## config.mk

```make
export PLATFORM = asap7
export DESIGN_NAME = apb_mig_bridge
export DESIGN_NICKNAME = d
export VERILOG_FILES = /design/src/rtl/apb_mig_bridge.sv
export SDC_FILE = /design/constraint.sdc
export NUM_CORES = 1
export LEC_CHECK = 0
export BUFFER_PORTS_ARGS = -buffer_cell BUFx3_ASAP7_75t_R
export CAP_MARGIN = 20
export CORE_ASPECT_RATIO = 0.7
export CORE_MARGIN = 2
export CORE_UTILIZATION = 50
export CORNER = BC
export CTS_BUF_LIST = BUFx8_ASAP7_75t_R
export CTS_CLUSTER_DIAMETER = 8
export DETAILED_ROUTE_END_ITERATION = 8
export PLACE_DENSITY = 0.72
export SYNTH_ARGS = -nofsm -noshare
export SYNTH_HDL_FRONTEND = slang
export SYNTH_SLANG_ARGS = --single-unit
```

## constraint.sdc

```tcl
# times in ps, capacitances in fF
create_clock -name pclk_i -period 230 [get_ports pclk_i]
set_clock_uncertainty 15 [all_clocks]
set_input_delay 23 -clock pclk_i [delete_from_list [all_inputs] [get_ports pclk_i]]
set_output_delay 23 -clock pclk_i [all_outputs]
set_load 2 [all_outputs]
```

## src/rtl/apb_mig_bridge.sv

```systemverilog
// apb_mig_bridge: single-clock APB slave to MIG user-port bridge.
// Posted-write command queue, blocking reads, optional read timeout.
//
// Parameters: ADDR_W, DATA_W, MIG_ADDR_W, CMD_DEPTH, TIMEOUT.
// APB side : pclk_i, preset_ni (sync, active-low), psel_i, penable_i,
//            pwrite_i, paddr_i, pwdata_i, pstrb_i -> pready_o,
//            pslverr_o, prdata_o.
// MIG side : mig_ready_i, mig_valid_i, mig_data_i -> mig_en_o,
//            mig_w_en_o, mig_addr_o, mig_data_o, mig_strb_o.
// Optional : define APB_MIG_TIMEOUT_EN for read timeout and late-data
//            discard; default build waits for read data forever.
module apb_mig_bridge #(
  parameter int ADDR_W     = 32,
  parameter int DATA_W     = 32,
  parameter int MIG_ADDR_W = 27,
  parameter int CMD_DEPTH  = 4,
  parameter int TIMEOUT    = 256
) (
  input  logic                  pclk_i,
  input  logic                  preset_ni,
  input  logic                  psel_i,
  input  logic                  penable_i,
  input  logic                  pwrite_i,
  input  logic [ADDR_W-1:0]     paddr_i,
  input  logic [DATA_W-1:0]     pwdata_i,
  input  logic [DATA_W/8-1:0]   pstrb_i,
  output logic                  pready_o,
  output logic                  pslverr_o,
  output logic [DATA_W-1:0]     prdata_o,
  input  logic                  mig_ready_i,
  output logic                  mig_en_o,
  output logic                  mig_w_en_o,
  output logic [MIG_ADDR_W-1:0] mig_addr_o,
  output logic [DATA_W-1:0]     mig_data_o,
  output logic [DATA_W/8-1:0]   mig_strb_o,
  input  logic                  mig_valid_i,
  input  logic [DATA_W-1:0]     mig_data_i
);

  localparam int STRB_W = DATA_W / 8;
  localparam int OFF_W  = $clog2(STRB_W);
  localparam int PTR_W  = $clog2(CMD_DEPTH);
  localparam int CNT_W  = PTR_W + 1;
  localparam int HI     = OFF_W + MIG_ADDR_W;

  if ((DATA_W % 8) != 0 || DATA_W < 16) begin : g_bad_data
    $error("DATA_W must be a multiple of 8 and at least 16");
  end
  if (HI > ADDR_W) begin : g_bad_addr
    $error("MIG_ADDR_W plus byte offset exceeds ADDR_W");
  end
  if (CMD_DEPTH < 2 || (CMD_DEPTH & (CMD_DEPTH - 1)) != 0)
  begin : g_bad_depth
    $error("CMD_DEPTH must be a power of two, at least 2");
  end
  if (TIMEOUT < 2) begin : g_bad_timeout
    $error("TIMEOUT must be at least 2");
  end

  if (HI < ADDR_W) begin : g_hi
    logic unused_hi;
    assign unused_hi = ^paddr_i[ADDR_W-1:HI];
  end

  typedef enum logic [1:0] {
    IDLE,
    RD_WAIT,
    RESP
  } state_t;

  logic access;
  logic misaligned;
  logic full;
  logic empty;
  logic push;
  logic pop;

  assign access     = psel_i & penable_i;
  assign misaligned = |paddr_i[OFF_W-1:0];

  logic                  q_w [CMD_DEPTH];
  logic [MIG_ADDR_W-1:0] q_a [CMD_DEPTH];
  logic [DATA_W-1:0]     q_d [CMD_DEPTH];
  logic [STRB_W-1:0]     q_s [CMD_DEPTH];
  logic [PTR_W-1:0]      wr_ptr;
  logic [PTR_W-1:0]      rd_ptr;
  logic [CNT_W-1:0]      count;

  assign full  = (count == CNT_W'(CMD_DEPTH));
  assign empty = (count == '0);
  assign pop   = ~empty & mig_ready_i;

  // full is taken from the registered count, so a push is refused
  // even when a pop frees a slot in the same cycle.
  always_ff @(posedge pclk_i) begin
    if (!preset_ni) begin
      wr_ptr <= '0;
      rd_ptr <= '0;
      count  <= '0;
      for (int i = 0; i < CMD_DEPTH; i++) begin
        q_w[i] <= 1'b0;
        q_a[i] <= '0;
        q_d[i] <= '0;
        q_s[i] <= '0;
      end
    end else begin
      if (push) begin
        q_w[wr_ptr] <= pwrite_i;
        q_a[wr_ptr] <= paddr_i[OFF_W +: MIG_ADDR_W];
        q_d[wr_ptr] <= pwdata_i;
        q_s[wr_ptr] <= pwrite_i ? pstrb_i : '0;
        wr_ptr      <= wr_ptr + PTR_W'(1);
      end
      if (pop) begin
        rd_ptr <= rd_ptr + PTR_W'(1);
      end
      unique case ({push, pop})
        2'b10:   count <= count + CNT_W'(1);
        2'b01:   count <= count - CNT_W'(1);
        default: count <= count;
      endcase
    end
  end

  state_t              state_q;
  state_t              state_d;
  logic [DATA_W-1:0]   rdata_q;
  logic [DATA_W-1:0]   rdata_d;
  logic                err_q;
  logic                err_d;
  logic                drop_q;
  logic                rdy;
  logic                slverr;
  logic [DATA_W-1:0]   rdata_out;

`ifdef APB_MIG_TIMEOUT_EN
  localparam int TC_W = $clog2(TIMEOUT);

  logic            drop_d;
  logic [TC_W-1:0] tcnt_q;
  logic [TC_W-1:0] tcnt_d;

  always_ff @(posedge pclk_i) begin
    if (!preset_ni) begin
      drop_q <= 1'b0;
      tcnt_q <= '0;
    end else begin
      drop_q <= drop_d;
      tcnt_q <= tcnt_d;
    end
  end
`else
  assign drop_q = 1'b0;
`endif

  always_ff @(posedge pclk_i) begin
    if (!preset_ni) begin
      state_q <= IDLE;
      rdata_q <= '0;
      err_q   <= 1'b0;
    end else begin
      state_q <= state_d;
      rdata_q <= rdata_d;
      err_q   <= err_d;
    end
  end

  always_comb begin
    state_d   = state_q;
    push      = 1'b0;
    rdy       = 1'b0;
    slverr    = 1'b0;
    rdata_out = '0;
    rdata_d   = rdata_q;
    err_d     = err_q;
`ifdef APB_MIG_TIMEOUT_EN
    drop_d    = drop_q;
    tcnt_d    = tcnt_q;
    // Late data for a timed-out read is swallowed here.
    if (drop_q && mig_valid_i) begin
      drop_d = 1'b0;
    end
`endif
    unique case (state_q)
      IDLE: begin
        if (access) begin
          if (misaligned) begin
            rdy    = 1'b1;
            slverr = 1'b1;
          end else if (pwrite_i) begin
            if (!full) begin
              push = 1'b1;
              rdy  = 1'b1;
            end
          end else if (!full && !drop_q) begin
            push    = 1'b1;
            state_d = RD_WAIT;
`ifdef APB_MIG_TIMEOUT_EN
            tcnt_d  = '0;
`endif
          end
        end
      end
      RD_WAIT: begin
        if (mig_valid_i) begin
          rdata_d = mig_data_i;
          err_d   = 1'b0;
          state_d = RESP;
        end
`ifdef APB_MIG_TIMEOUT_EN
        else if (tcnt_q == TC_W'(TIMEOUT - 1)) begin
          rdata_d = '0;
          err_d   = 1'b1;
          drop_d  = 1'b1;
          state_d = RESP;
        end else begin
          tcnt_d = tcnt_q + TC_W'(1);
        end
`endif
      end
      RESP: begin
        rdy       = 1'b1;
        slverr    = err_q;
        rdata_out = rdata_q;
        state_d   = IDLE;
      end
      default: state_d = IDLE;
    endcase
  end

  // Outputs are forced low while reset is held.
  assign pready_o   = preset_ni & rdy;
  assign pslverr_o  = preset_ni & slverr;
  assign prdata_o   = preset_ni ? rdata_out : '0;
  assign mig_en_o   = preset_ni & pop;
  assign mig_w_en_o = preset_ni & pop & q_w[rd_ptr];
  assign mig_addr_o = preset_ni ? q_a[rd_ptr] : '0;
  assign mig_data_o = preset_ni ? q_d[rd_ptr] : '0;
  assign mig_strb_o = preset_ni ? q_s[rd_ptr] : '0;

endmodule

```

After elaboration in Yosys (flattened, before gate mapping)

Memory sizes are Yosys's and may differ from the RTL's. A register that Yosys moved wholly into a read port is not among the register bits.
Cells that the tools add are included.

Register bits: 41
Bits in writable memories: 256
Input bits: 107
Output and inout bits: 99
Logic and storage cells: 88
Memories kept: 4

$add $sub $neg: 4
Equality and inequality tests: 10
Muxes and demuxes: 48
Bitwise logic cells: 7
Reduce and logical (&&, ||, !) cells: 10

Memory list:

| name | depth | bits a word | read ports | clocked after memory_dff | write ports | line | text |
|---|---|---|---|---|---|---|---|
| q_d  | 4     | 32          | 1          | 1                        | 4           | 83   | `logic [DATA_W-1:0] q_d [CMD_DEPTH];` |
| q_a  | 4     | 27          | 1          | 1                        | 4           | 82   | `logic [MIG_ADDR_W-1:0] q_a [CMD_DEPTH];` |
| q_s  | 4     | 4           | 1          | 1                        | 4           | 84   | `logic [STRB_W-1:0] q_s [CMD_DEPTH];` |
| q_w  | 4     | 1           | 1          | 1                        | 4           | 81   | `logic q_w [CMD_DEPTH];` |

Operators by type and width:

| cell                                                               | number |
|---|---|
| 32-bit 2-to-1 mux                                                  | 4 |
| 27-bit 2-to-1 mux                                                  | 2 |
| 2-bit 2-to-1 mux                                                   | 17 |
| 32-bit OR reduction                                                | 1 |
| 27-bit OR reduction                                                | 1 |
| 1-bit 2-to-1 mux                                                   | 19 |
| 4-bit 2-to-1 mux                                                   | 3 |
| 2-bit inequality test, second input constant                       | 5 |
| 1-bit AND                                                          | 6 |
| 3-bit case mux with 2 select lines                                 | 1 |
| 5-bit AND reduction                                                | 1 |
| 2-bit by 1-bit adder with 2-bit output, second input constant      | 2 |
| 2-bit by 1-bit == test with 1-bit output, second input constant    | 2 |
| 2-bit == test, second input constant                               | 2 |
| 2-bit case mux with 2 select lines                                 | 1 |
| 4-bit OR reduction                                                 | 1 |
| 3-bit by 1-bit adder with 3-bit output, second input constant      | 1 |
| 3-bit == test, second input constant                               | 1 |
| 3-bit logical NOT                                                  | 1 |
| 3-bit by 1-bit subtractor with 3-bit output, second input constant | 1 |
| 2-bit logical NOT                                                  | 1 |
| 1-bit case mux with 2 select lines                                 | 1 |
| 2-bit AND reduction                                                | 1 |
| 2-bit nonzero test                                                 | 1 |
| other kinds (3)                                                    | 3 |

Longest topological paths before layout

Gate-level depths: netlist (run 1).

Depth in word-level cells: 10
Gate-level depth with buffers: 6
Mapped depth without buffers: 4

Worst setup path after synthesis (run 1)

OpenSTA, ideal clock, no wires.

Path type: reg2reg
From: register count[0]
To: memory q_a[2][16]
Setup time: 15.3 ps
Arrival: 184.5 ps
Slack: 15.3 ps
Stages on the path, launching flop included: 7
Buffers on the path: 2
Clock period less this slack: 214.7 ps
Path through: DFFHQNx1 > NAND2x1 > OA211x2 > AND3x1 > BUFx2 > BUFx2 > AO22x1

RTL lines:

| item                   | line | text |
|---|---|---|
| from (decl)            | 87   | `logic [CNT_W-1:0] count;` |
| from (signal assigned) | 118  | `2'b10: count <= count + CNT_W'(1);` |
| from (signal assigned) | 119  | `2'b01: count <= count - CNT_W'(1);` |
| from (signal assigned) | 120  | `default: count <= count;` |
| to (decl)              | 82   |  |

==> reports/metrics.cfg, run 1 <==
[run_status]
outcome=finished with violations
violations=negative setup slack

[grt]
grt_pass1_wl_mm=7.82
grt_use_m4_pct=3.89
gr-max-usage-layer=M2
grt_start_max_net_pins=70
use_m3_pct=20.1
track_usage_pct=10.4
grt.overflow.total=0
use_m2_pct=24.3
grt_pass1_vias=14900

[yosys]
postSynthAreaPerCell_um2=0.129
synth_seq_cells=299
synth_top_area_cell=DFFHQNx1
synth-async-reset-ratio_pct=0
syn_inst=1516
synth.most_common_cell=DFFHQNx1
seq_area_frac_synth_pct=44.5
synth_top_area_share_pct=44.5
ys_top_cells_by_area=DFFHQNx1 44%, OA211x2 13%, AO22x1 8.0%
synth_cell_types=26
yosys_warnings=1
syn_nets=1623
synth_commonest_cells=299 x DFFHQNx1, 266 x INVx1, 226 x OA211x2
synth_area_um2=196
ys.flop_type=DFFHQNx1

[clock_tree]
clockRootBuffer=BUFx8
path_clk_slew_ps=11
cts_made_buffers=35
cts.sinks=299
cts_max_level=2
cts_tree=done
clock_latency_ps=62
clock_path_buffers=3

[floorplan]
num_rows=60
core_um2=382
io_pins=206
dieArea_um2=569
die_width_um=27.7
die_h_um=20.6
initial_utilization_pct=51.3

[power]
power_density_mw_per_mm2=14900
vdd_ir_drop_max_v=0.00574
p_total_mw=3.90
leakage_nw=190

[layout]
synthToLayoutAreaGrowth_pct=33.1
final_cells=2247
fillers=1865
n_antenna_cell=0
final_layout_size_suffix_gt1_share_pct=51.5
nets=2212
stdcell_area_um2=261

[routing]
wl_per_cell_um=2.45
drt-total-wl_mm=5.50
vias=17000
ant_nets=0
drtIter0Drc=435
drc=0
drtPass1Iterations=4
routed_via_density=7.55

[setup_path]
r2r-start=state_q[1]$_SDFFE_PN0P_
worstPathMaxFanout=34
cp.arrival_ps=238
reg2reg_depth=6
required_ps=192
ff2ff_setup_slack_ps=-7
crit_path_start_kind=flip-flop
r2r_end=q_d[1][3]$_SDFFCE_PN0P_
cp-end-kind=output pin
path_class=flip-flop to output pin

[timing]
rsz0062_at_grt=yes
clock.fmax_mhz=3630
period_needed_ps=276
setup_ws_ps=-45.8
hold_viol=0
worstMarginPinSlew_ps=101
finalMaxSlewViolations=0
setup_viol_count_final=112
whs_ps=1.89
relSlewSlack_pct=68.3
min_period_over_period_pct=120

[hold_path]
min_path_type=primary input to flip-flop
holdPathStages=6
hp-start=mig_ready_i

[place]
post-dp-hpwl_mm=2.88
place.gp.congestion=0.560
dpl-instance-area_um2=213
portBuffers=202
dp.cells=1748

[job]
drv_cap=0

## report_power, final
group	switching, mW	internal, mW	leakage [nW]
Sequential	0.0111	1.98	49.4
Clock	0.706	0.821	6.55
Combinational	0.162	0.213	134
Total	0.879	3.02	190
## kinds of logic after synthesis
| logic type | after synthesis | synth area share, % |
|---|---|---|
| flip-flops | 299 | 44.5 |
| buffers and inverters | 409 | 11.5 |
| AND/OR/NAND/NOR | 240 | 10.9 |
| AO/OA/AOI/OAI | 567 | 33.1 |
| XOR/XNOR | 1 | 0.0818 |
## what timing repair did
action | in CTS | in global routing
hold buffers | 364 | 48
pin swaps | 3 | 8
hold endpoints to repair | 299 | 56
setup buffers | 8 | 10
cloned | 4 | 7
setup endpoints to repair | 97 | 160
resized for setup | 59 | 72
## cell type report
| type | instances | area (µm²) | share of cell area, % |
|---|---|---|---|
| clock buffer | 41 | 7.17 | 2.75 |
| clock inverter | 18 | 0.802 | 0.307 |
| inverter | 266 | 11.7 | 4.47 |
| multi-input combinational | 808 | 88.6 | 34.0 |
| sequential | 299 | 87.2 | 33.4 |
| tap | 120 | 3.50 | 1.34 |
| timing repair buffer | 695 | 61.9 | 23.7 |
## critical path, cell delays in order (launching register included)
cell	delay, ps
DFFHQNx3	61
BUFx3	22
BUFx16f	19
OA211x2	30
OA21x2	18
BUFx3	14
## per-layer routing
| metal | wire [µm] | part of all wire, % |
|---|---|---|
| M2 | 2030 | 37 |
| M3 | 2590 | 47 |
| M4 | 695 | 13 |
| M5 | 189 | 3.4 |
| M6 | 0 | 0 |
| M7 | 0 | 0 |
## registers in the layout, indices dropped and copies added, names as in the netlist, named ones only
name,cells
q_w,4
rd_ptr,2
q_a,108
count,3
q_s,16
q_d,128
state_q,2
wr_ptr,2
rdata_q,32
## cell usage in the layout, fill, tap and decap left out
cell type and count:
BUFx2 412, DFFHQNx1 298, INVx1 281, OA211x2 226, BUFx3 201, NAND2x1 163, AO22x1 119, OA21x2 78
AO32x1 69, AO21x1 68, BUFx6f 52, BUFx8 41, NOR2x2 32, BUFx12f 18, AND3x1 9, AND4x1 9
AND2x2 6, BUFx4f 6, NOR2x1 4, INVx2 3, NAND2x2 3, OR3x2 3, OAI21x1 3, AOI21x1 3
OR3x1 3, BUFx4 3, OR2x6 2, OR2x2 2, OR4x2 1, NOR3x1 1, AND5x2 1, XOR2x2 1
OA33x2 1, OR4x1 1, DFFHQNx3 1, BUFx16f 1, BUFx10 1, BUFx24 1
## through the flow
step,setup TNS (ps),setup slack [ps],util [%]
finish,-3205,-45.8,68.2
global route,-3857,-50.5,68.2
CTS,-2774,-40.2,65.9
detailed placement,0,5.21,55.7
global placement,0,6.92,55.7
floorplan,0,15.3,-
## worst max path at each step
stage               cells past startpoint                   from                  endpoint  slack (ps)
floorplan                               6  count[0]$_SDFFE_PN0P_  q_a[2][16]$_SDFFCE_PN0P_          15
global placement                        5  count[1]$_SDFFE_PN0P_   q_d[1][7]$_SDFFCE_PN0P_           7
detailed placement                      5  count[1]$_SDFFE_PN0P_   q_d[1][5]$_SDFFCE_PN0P_           5
CTS                                     6              flip-flop             mig_data_o[6]         -40
global route                            6              flip-flop            mig_data_o[24]         -50
finish                                  5              flip-flop            mig_addr_o[16]         -46
(Power assumes the default switching activity.)
==> run 2: changes to the inputs <==
--- a/config.mk
+++ b/config.mk
@@ -5,6 +5,7 @@
 export SDC_FILE = /design/constraint.sdc
 export NUM_CORES = 1
 export LEC_CHECK = 0
+export ABC_AREA = 1
 export BUFFER_PORTS_ARGS = -buffer_cell BUFx3_ASAP7_75t_R
 export CAP_MARGIN = 20
 export CORE_ASPECT_RATIO = 0.7
==> run 2 against run 1 <==
  * The run still ends with negative setup slack unresolved
  * Combinational power is 100% higher
  * Cell count is 2.0% lower
  * Area after synthesis is 1.2% higher
  * Die area is 0.97% higher
  * Maximum frequency is 4.5% lower
  * Non-clock buffer count is 18 lower
  * Global-route usage is 0.61 points higher
  * Clock power is 6% higher
  * Worst hold slack worse by 0.18 ps
  * Critical path type unchanged
  * Largest power group unchanged
==> reports/metrics.cfg, run 2 <==
[setup_path]
cp-end-kind=output pin
worstPathMaxFanout=64  ; +88%
path_class=flip-flop to output pin
cp.arrival_ps=251  ; +13 ps
required_ps=192  ; about the same
r2r-start=state_q[1]$_SDFFE_PN0P_
crit_path_start_kind=flip-flop

[yosys]
yosys_warnings=1  ; unchanged
ys.flop_type=DFFHQNx1
synth_top_area_cell=DFFHQNx1
postSynthAreaPerCell_um2=0.136  ; +4.8%
ys_top_cells_by_area=DFFHQNx1 44%, AO21x1 11%, OAI22x1 8.8%
syn_inst=1463  ; -3.5%
synth_area_um2=198  ; +1.2%
synth_seq_cells=299  ; unchanged
synth_cell_types=24  ; -7.7%
synth-async-reset-ratio_pct=0  ; unchanged
synth_top_area_share_pct=44.0  ; -0.52 points
syn_nets=1570  ; -3.3%
synth_commonest_cells=299 x DFFHQNx1, 258 x AO21x1, 181 x NAND2x1
synth.most_common_cell=DFFHQNx1
seq_area_frac_synth_pct=44.0  ; -0.52 points

[layout]
multi_input_area_um2=100  ; +13%
fin_util_pct=68.6  ; +0.34 points
final_common_cell=BUFx2
nets=2166  ; -2.1%
stdcell_area_um2=268  ; +2.6%
ff_latch_area_um2=87.2  ; about the same
synthToLayoutAreaGrowth_pct=35.0
reg_top3=q_d (128), q_a (108), rdata_q (32)
final_layout_size_suffix_gt1_share_pct=40.2  ; -11 points
largest-register=q_d
fillers=1830  ; -1.9%
final_cell_mix=362 x BUFx2, 298 x DFFHQNx1, 258 x AO21x1, 229 x BUFx3, 180 x NAND2x1
n_antenna_cell=0  ; unchanged
largest_reg_flops=128  ; unchanged

[timing]
setup_ws_ps=-58.8  ; -13.1 ps
finalMaxSlewViolations=0  ; unchanged
worstMarginPinSlew_ps=121  ; +19.9 ps
clock.fmax_mhz=3460  ; -4.5%
hold_viol=0  ; unchanged
min_period_over_period_pct=126  ; +5.7 points
period_needed_ps=289  ; +13.1 ps
rsz0062_at_grt=yes
relSlewSlack_pct=62.1  ; -6.2 points
setup_viol_count_final=150  ; +34%

[floorplan]
die_width_um=27.8  ; +0.50%
core_um2=390  ; +2.1%
die_h_um=20.7  ; +0.47%
io_pins=206  ; unchanged
num_rows=61  ; +1.7%
dieArea_um2=574  ; +0.97%
initial_utilization_pct=50.8  ; -0.48 points

[power]
power_density_mw_per_mm2=16300  ; +9.4%
p_total_mw=4.38  ; +12%
leakage_nw=181  ; -5.1%
vdd_ir_drop_max_v=0.00689  ; +20%

[clock_tree]
cts_made_buffers=34  ; -2.9%
cts.sinks=299  ; unchanged
clockRootBuffer=BUFx8
path_clk_slew_ps=12  ; about the same
cts_tree=done
clock_latency_ps=62  ; about the same
clock_path_buffers=3  ; unchanged
cts_max_level=2  ; unchanged

[run_status]
outcome=finished with violations
violations=negative setup slack

[place]
post-dp-hpwl_mm=3.03  ; +5.0%
place.gp.congestion=0.538  ; -4.0%
portBuffers=202  ; unchanged
dp_slack_ps=4.06  ; -1.16 ps
dpl-instance-area_um2=219  ; +2.6%

[routing]
drtPass1Iterations=4  ; unchanged
drt-total-wl_mm=5.60  ; +1.8%
drtIter0Drc=239  ; -45%
routed_via_density=7.49  ; -0.83%
vias=16500  ; -2.8%
wl_per_cell_um=2.54  ; +3.8%
drc=0  ; unchanged
ant_nets=0  ; unchanged

[grt]
grt_pass1_wl_mm=8.23  ; +5.3%
grt.overflow.total=0  ; unchanged
grt_start_max_net_pins=65  ; -7.1%
grt_pass1_vias=15200  ; +1.7%
track_usage_pct=11.0  ; +0.61 points

[hold_path]
min_path_type=primary input to flip-flop
hp-start=pstrb_i[1]

[job]
drv_cap=0  ; unchanged

## run 2: stage by stage
stage | setup TNS [ps] | hold WS [ps] | cells
2_1_floorplan | 0 | 11.1 | 1463
3_3_place_gp | 0 | 19.0 | 1727
3_5_place_dp | 0 | 19.4 | 1727
4_1_cts | -2251 | -0.281 | 2162
5_1_grt | -3981 | -0.544 | 2203
6_report | -3535 | 1.71 | 2203
## run 2: where the power goes
group	total, mW	leakage (nW)	internal (mW)	switching [mW]
sequential	1.99	49.4	1.98	0.00947
clock	1.62	7.25	0.912	0.712
combinational	0.765	124	0.375	0.390
## run 2: cell families after synthesis
| logic type | Yosys count | share of synthesized area [%] |
|---|---|---|
| AND/OR/NAND/NOR | 315 | 14.3 |
| AO/OA/AOI/OAI | 625 | 34.7 |
| flip-flops | 299 | 44.0 |
| buffers and inverters | 224 | 7.06 |
## run 2: what timing repair did
action                                  4_1_cts  5_1_grt
endpoints found under the setup margin       97      241
resized for setup                            50      116
cloned                                       11        9
setup buffers                                 5       31
endpoints found under the hold margin       296        1
hold buffers                                361        1
pin swaps                                     1       24
## run 2: worst max-delay path, stage by stage, from the launching register on
cell,delay (ps)
DFFHQNx1,47
BUFx24,29
AO21x1,30
AO21x1,17
AOI21x1,9
BUFx3,17
## run 2: final cells by class
class	instances	area share [%]
clock buffers	46	3.01
clock inverters	12	0.212
inverters	105	1.86
multi-input cells	941	37.4
flip-flops and latches	299	32.6
well taps	122	1.33
repair buffers	677	23.6
repair inverters	1	0.0272
## run 2: layer usage
layer	vias up	wire, µm	track usage [%]
M1	6173	-	-
M2	8977	2060	26.1
M3	1142	2700	22.2
M4	204	628	2.77
M5	2	208	2.63
M6	0	0	0
M7	-	0	0
## run 2: worst paths after layout
check,endpoint,slack [ps],cells after the start
setup / recovery,mig_data_o[18],-59,5
hold / removal,q_s[0][1]$_SDFFCE_PN0P_,2,7
setup reg to reg,q_d[3][20]$_DFFE_PP_,-8,11
hold reg to reg,q_d[3][7]$_DFFE_PP_,19,1
==> run 3: changes to the inputs <==
==> config.mk (replaced) <==
export PLATFORM = asap7
export DESIGN_NAME = apb_mig_bridge
export DESIGN_NICKNAME = d
export VERILOG_FILES = /design/src/rtl/apb_mig_bridge.sv
export SDC_FILE = /design/constraint.sdc
export NUM_CORES = 1
export LEC_CHECK = 0
export BUFFER_PORTS_ARGS = -buffer_cell BUFx3_ASAP7_75t_R
export CAP_MARGIN = 20
export CELL_PAD_IN_SITES_DETAIL_PLACEMENT = 1
export CELL_PAD_IN_SITES_GLOBAL_PLACEMENT = 2
export CORE_ASPECT_RATIO = 0.7
export CORE_MARGIN = 2
export CORE_UTILIZATION = 39
export CORNER = BC
export CTS_BUF_LIST = BUFx8_ASAP7_75t_R
export CTS_CLUSTER_DIAMETER = 8
export DETAILED_ROUTE_END_ITERATION = 8
export PLACE_DENSITY_LB_ADDON = 0.1
export SLEW_MARGIN = 20
export SYNTH_ARGS = -nofsm -noshare
export SYNTH_HDL_FRONTEND = slang
export SYNTH_SLANG_ARGS = --single-unit
==> run 3 against run 2 <==
  * The flow still finishes with violations (negative setup slack)
  * Die area grew 22%
  * Worst hold slack lost 0.15 ps
  * Cell count grew 6.0%
  * Sequential share of layout area grew 0.50 points
  * Routed wire length grew 8.8%
  * Global-route usage shrank 1.4 points
  * Clock power is essentially flat
  * Sequential cell count is the same
==> reports/metrics.cfg, run 3 (synthesis results as in run 1) <==
[grt]
grt_pass1_wl_mm=8.75  ; +6.2%
grt_pass1_vias=15800  ; +4.3%
track_usage_pct=9.67  ; -1.4 points
grt_start_max_net_pins=89  ; +37%
grt.overflow.total=0  ; unchanged

[floorplan]
io_pins=206  ; unchanged
num_rows=68  ; +11%
die_width_um=30.8  ; +11%
core_um2=491  ; +26%
die_h_um=22.8  ; +10%
initial_utilization_pct=39.9  ; -11 points
dieArea_um2=701  ; +22%

[timing]
setup_ws_ps=-51.0  ; +7.84 ps
tns_ps=-3239  ; +297 ps
finalMaxSlewViolations=0  ; unchanged
period_needed_ps=281  ; -7.84 ps
setup_viol_count_final=104  ; -31%
whs_ps=1.56  ; -0.149 ps
min_period_over_period_pct=122  ; -3.4 points
hold_viol=0  ; unchanged
clock.fmax_mhz=3560  ; +2.8%
rsz0062_at_grt=yes
relSlewSlack_pct=59.0  ; -3.1 points
worstMarginPinSlew_ps=131  ; +9.83 ps

[layout]
nets=2247  ; +3.7%
final_cell_mix=439 x BUFx2, 297 x DFFHQNx1, 278 x INVx1, 226 x OA211x2, 214 x BUFx3
final_layout_size_suffix_gt1_share_pct=52.5  ; +12 points
n_antenna_cell=0  ; unchanged
final_cells=2335  ; +6.0%
multi_input_area_um2=88.3  ; -12%
largest-register=q_d
ff_latch_area_um2=87.2  ; about the same
largest_reg_flops=128  ; unchanged
reg_top3=q_d (128), q_a (108), rdata_q (32)
synthToLayoutAreaGrowth_pct=34.6
fillers=3530  ; +93%
final_common_cell=BUFx2

[routing]
vias=17100  ; +3.4%
drtPass1Iterations=4  ; unchanged
drt-total-wl_mm=6.09  ; +8.8%
ant_nets=0  ; unchanged
wl_m4_um=455  ; -28%
routed-wl-m3_mm=2.95  ; +9.2%
drtIter0Drc=403  ; +69%
drc=0  ; unchanged
routed_via_density=7.30  ; -2.5%
wl_per_cell_um=2.61  ; +2.6%
m2Wirelength_mm=2.45  ; +19%

[power]
power_density_mw_per_mm2=15200  ; -7.2%
leakage_nw=190  ; +5.2%
p_total_mw=4.00  ; -8.6%
vdd_ir_drop_max_v=0.00539  ; -22%

[place]
post-dp-hpwl_mm=3.36  ; +11%
portBuffers=202  ; unchanged
dp.cells=1805  ; +4.5%
place.gp.congestion=0.530  ; -1.5%

[run_status]
violations=negative setup slack
outcome=finished with violations

[setup_path]
path_class=flip-flop to output pin
reg2reg_depth=7  ; -4
crit_path_start_kind=flip-flop
worstPathMaxFanout=88  ; +38%
required_ps=192  ; about the same
cp.arrival_ps=243  ; -8 ps
cp-end-kind=output pin

[hold_path]
min_path_type=primary input to flip-flop
holdPathStages=5  ; -2

[clock_tree]
clock_latency_ps=63  ; about the same
cts_made_buffers=36  ; +5.9%
path_clk_slew_ps=13  ; about the same
cts_max_level=2  ; unchanged
cts.sinks=299  ; unchanged
clockRootBuffer=BUFx8
cts_tree=done
clock_path_buffers=3  ; unchanged

[job]
drv_cap=0  ; unchanged

## run 3: changes by cell type in the layout (fill, tap and decap cells not counted), moves of 62 or more
| cell | delta |
|---|---|
| OAI21x1 | -131 |
| INVx1 | +178 |
| NOR2x1 | -62 |
| AO21x1 | -190 |
| AO32x1 | +69 |
| OAI22x1 | -120 |
| OA211x2 | +194 |
| OA21x2 | +72 |
| AOI21x1 | -71 |
| BUFx2 | +77 |
| AO22x1 | +115 |
## run 3: cell type report
type | instances | area share (%)
Multi-Input combinational cell | 808 | 33.5
Sequential cell | 299 | 33.1
Timing Repair Buffer | 729 | 23.9
Inverter | 266 | 4.42
Clock buffer | 45 | 2.98
Tap cell | 171 | 1.89
Clock inverter | 17 | 0.310
## run 3: path summary, 6_finish.rpt
check                                 from                       end  slack (ps)
setup / recovery                 flip-flop             mig_data_o[6]         -51
hold / removal              mig_data_i[19]  rdata_q[19]$_SDFFE_PN0P_           2
setup reg to reg   state_q[1]$_SDFFE_PN0P_   q_a[1][2]$_SDFFCE_PN0P_         -10
hold reg to reg   q_a[2][19]$_SDFFCE_PN0P_  q_a[2][19]$_SDFFCE_PN0P_          28
## run 3: repair_timing
| item | 4_1_cts | 5_1_grt |
|---|---|---|
| gates resized for setup | 81 | 28 |
| endpoints found under the setup margin | 98 | 132 |
| hold endpoints to repair | 297 | 45 |
| setup buffers | 9 | 14 |
| gates cloned | 3 | 5 |
| pin swaps | 18 | 27 |
| hold buffers | 379 | 60 |
## run 3: critical path: stages (launching register included)
cell      delay, ps
DFFHQNx3         56
BUFx24           30
NAND2x1          17
OA211x2          22
OA21x2           17
BUFx3            14
## run 3: where the power goes
part / total [mW] / switching, mW / internal (mW)
registers: 1.99 / 0.0108 / 1.98
clock network: 1.64 / 0.737 / 0.899
logic: 0.371 / 0.162 / 0.209
## run 3: stage by stage
stage               instance area, µm²  utilization [%]  worst slack (ps)
floorplan                          196                -              15.3
global placement                   215             43.8              14.4
detailed placement                 215             43.8              12.8
CTS                                257             52.3             -39.8
global route                       264             53.8             -50.8
finish                             264             53.8             -51.0
## run 3: layer usage
metal	global-route usage (%)	part of all wire (%)	vias to the layer above
M7	0	0	-
M6	0	0	0
M5	2.24	3.9	0
M4	2.72	7.5	201
M3	19.9	48	783
M2	21.9	40	9566
M1	-	-	6503
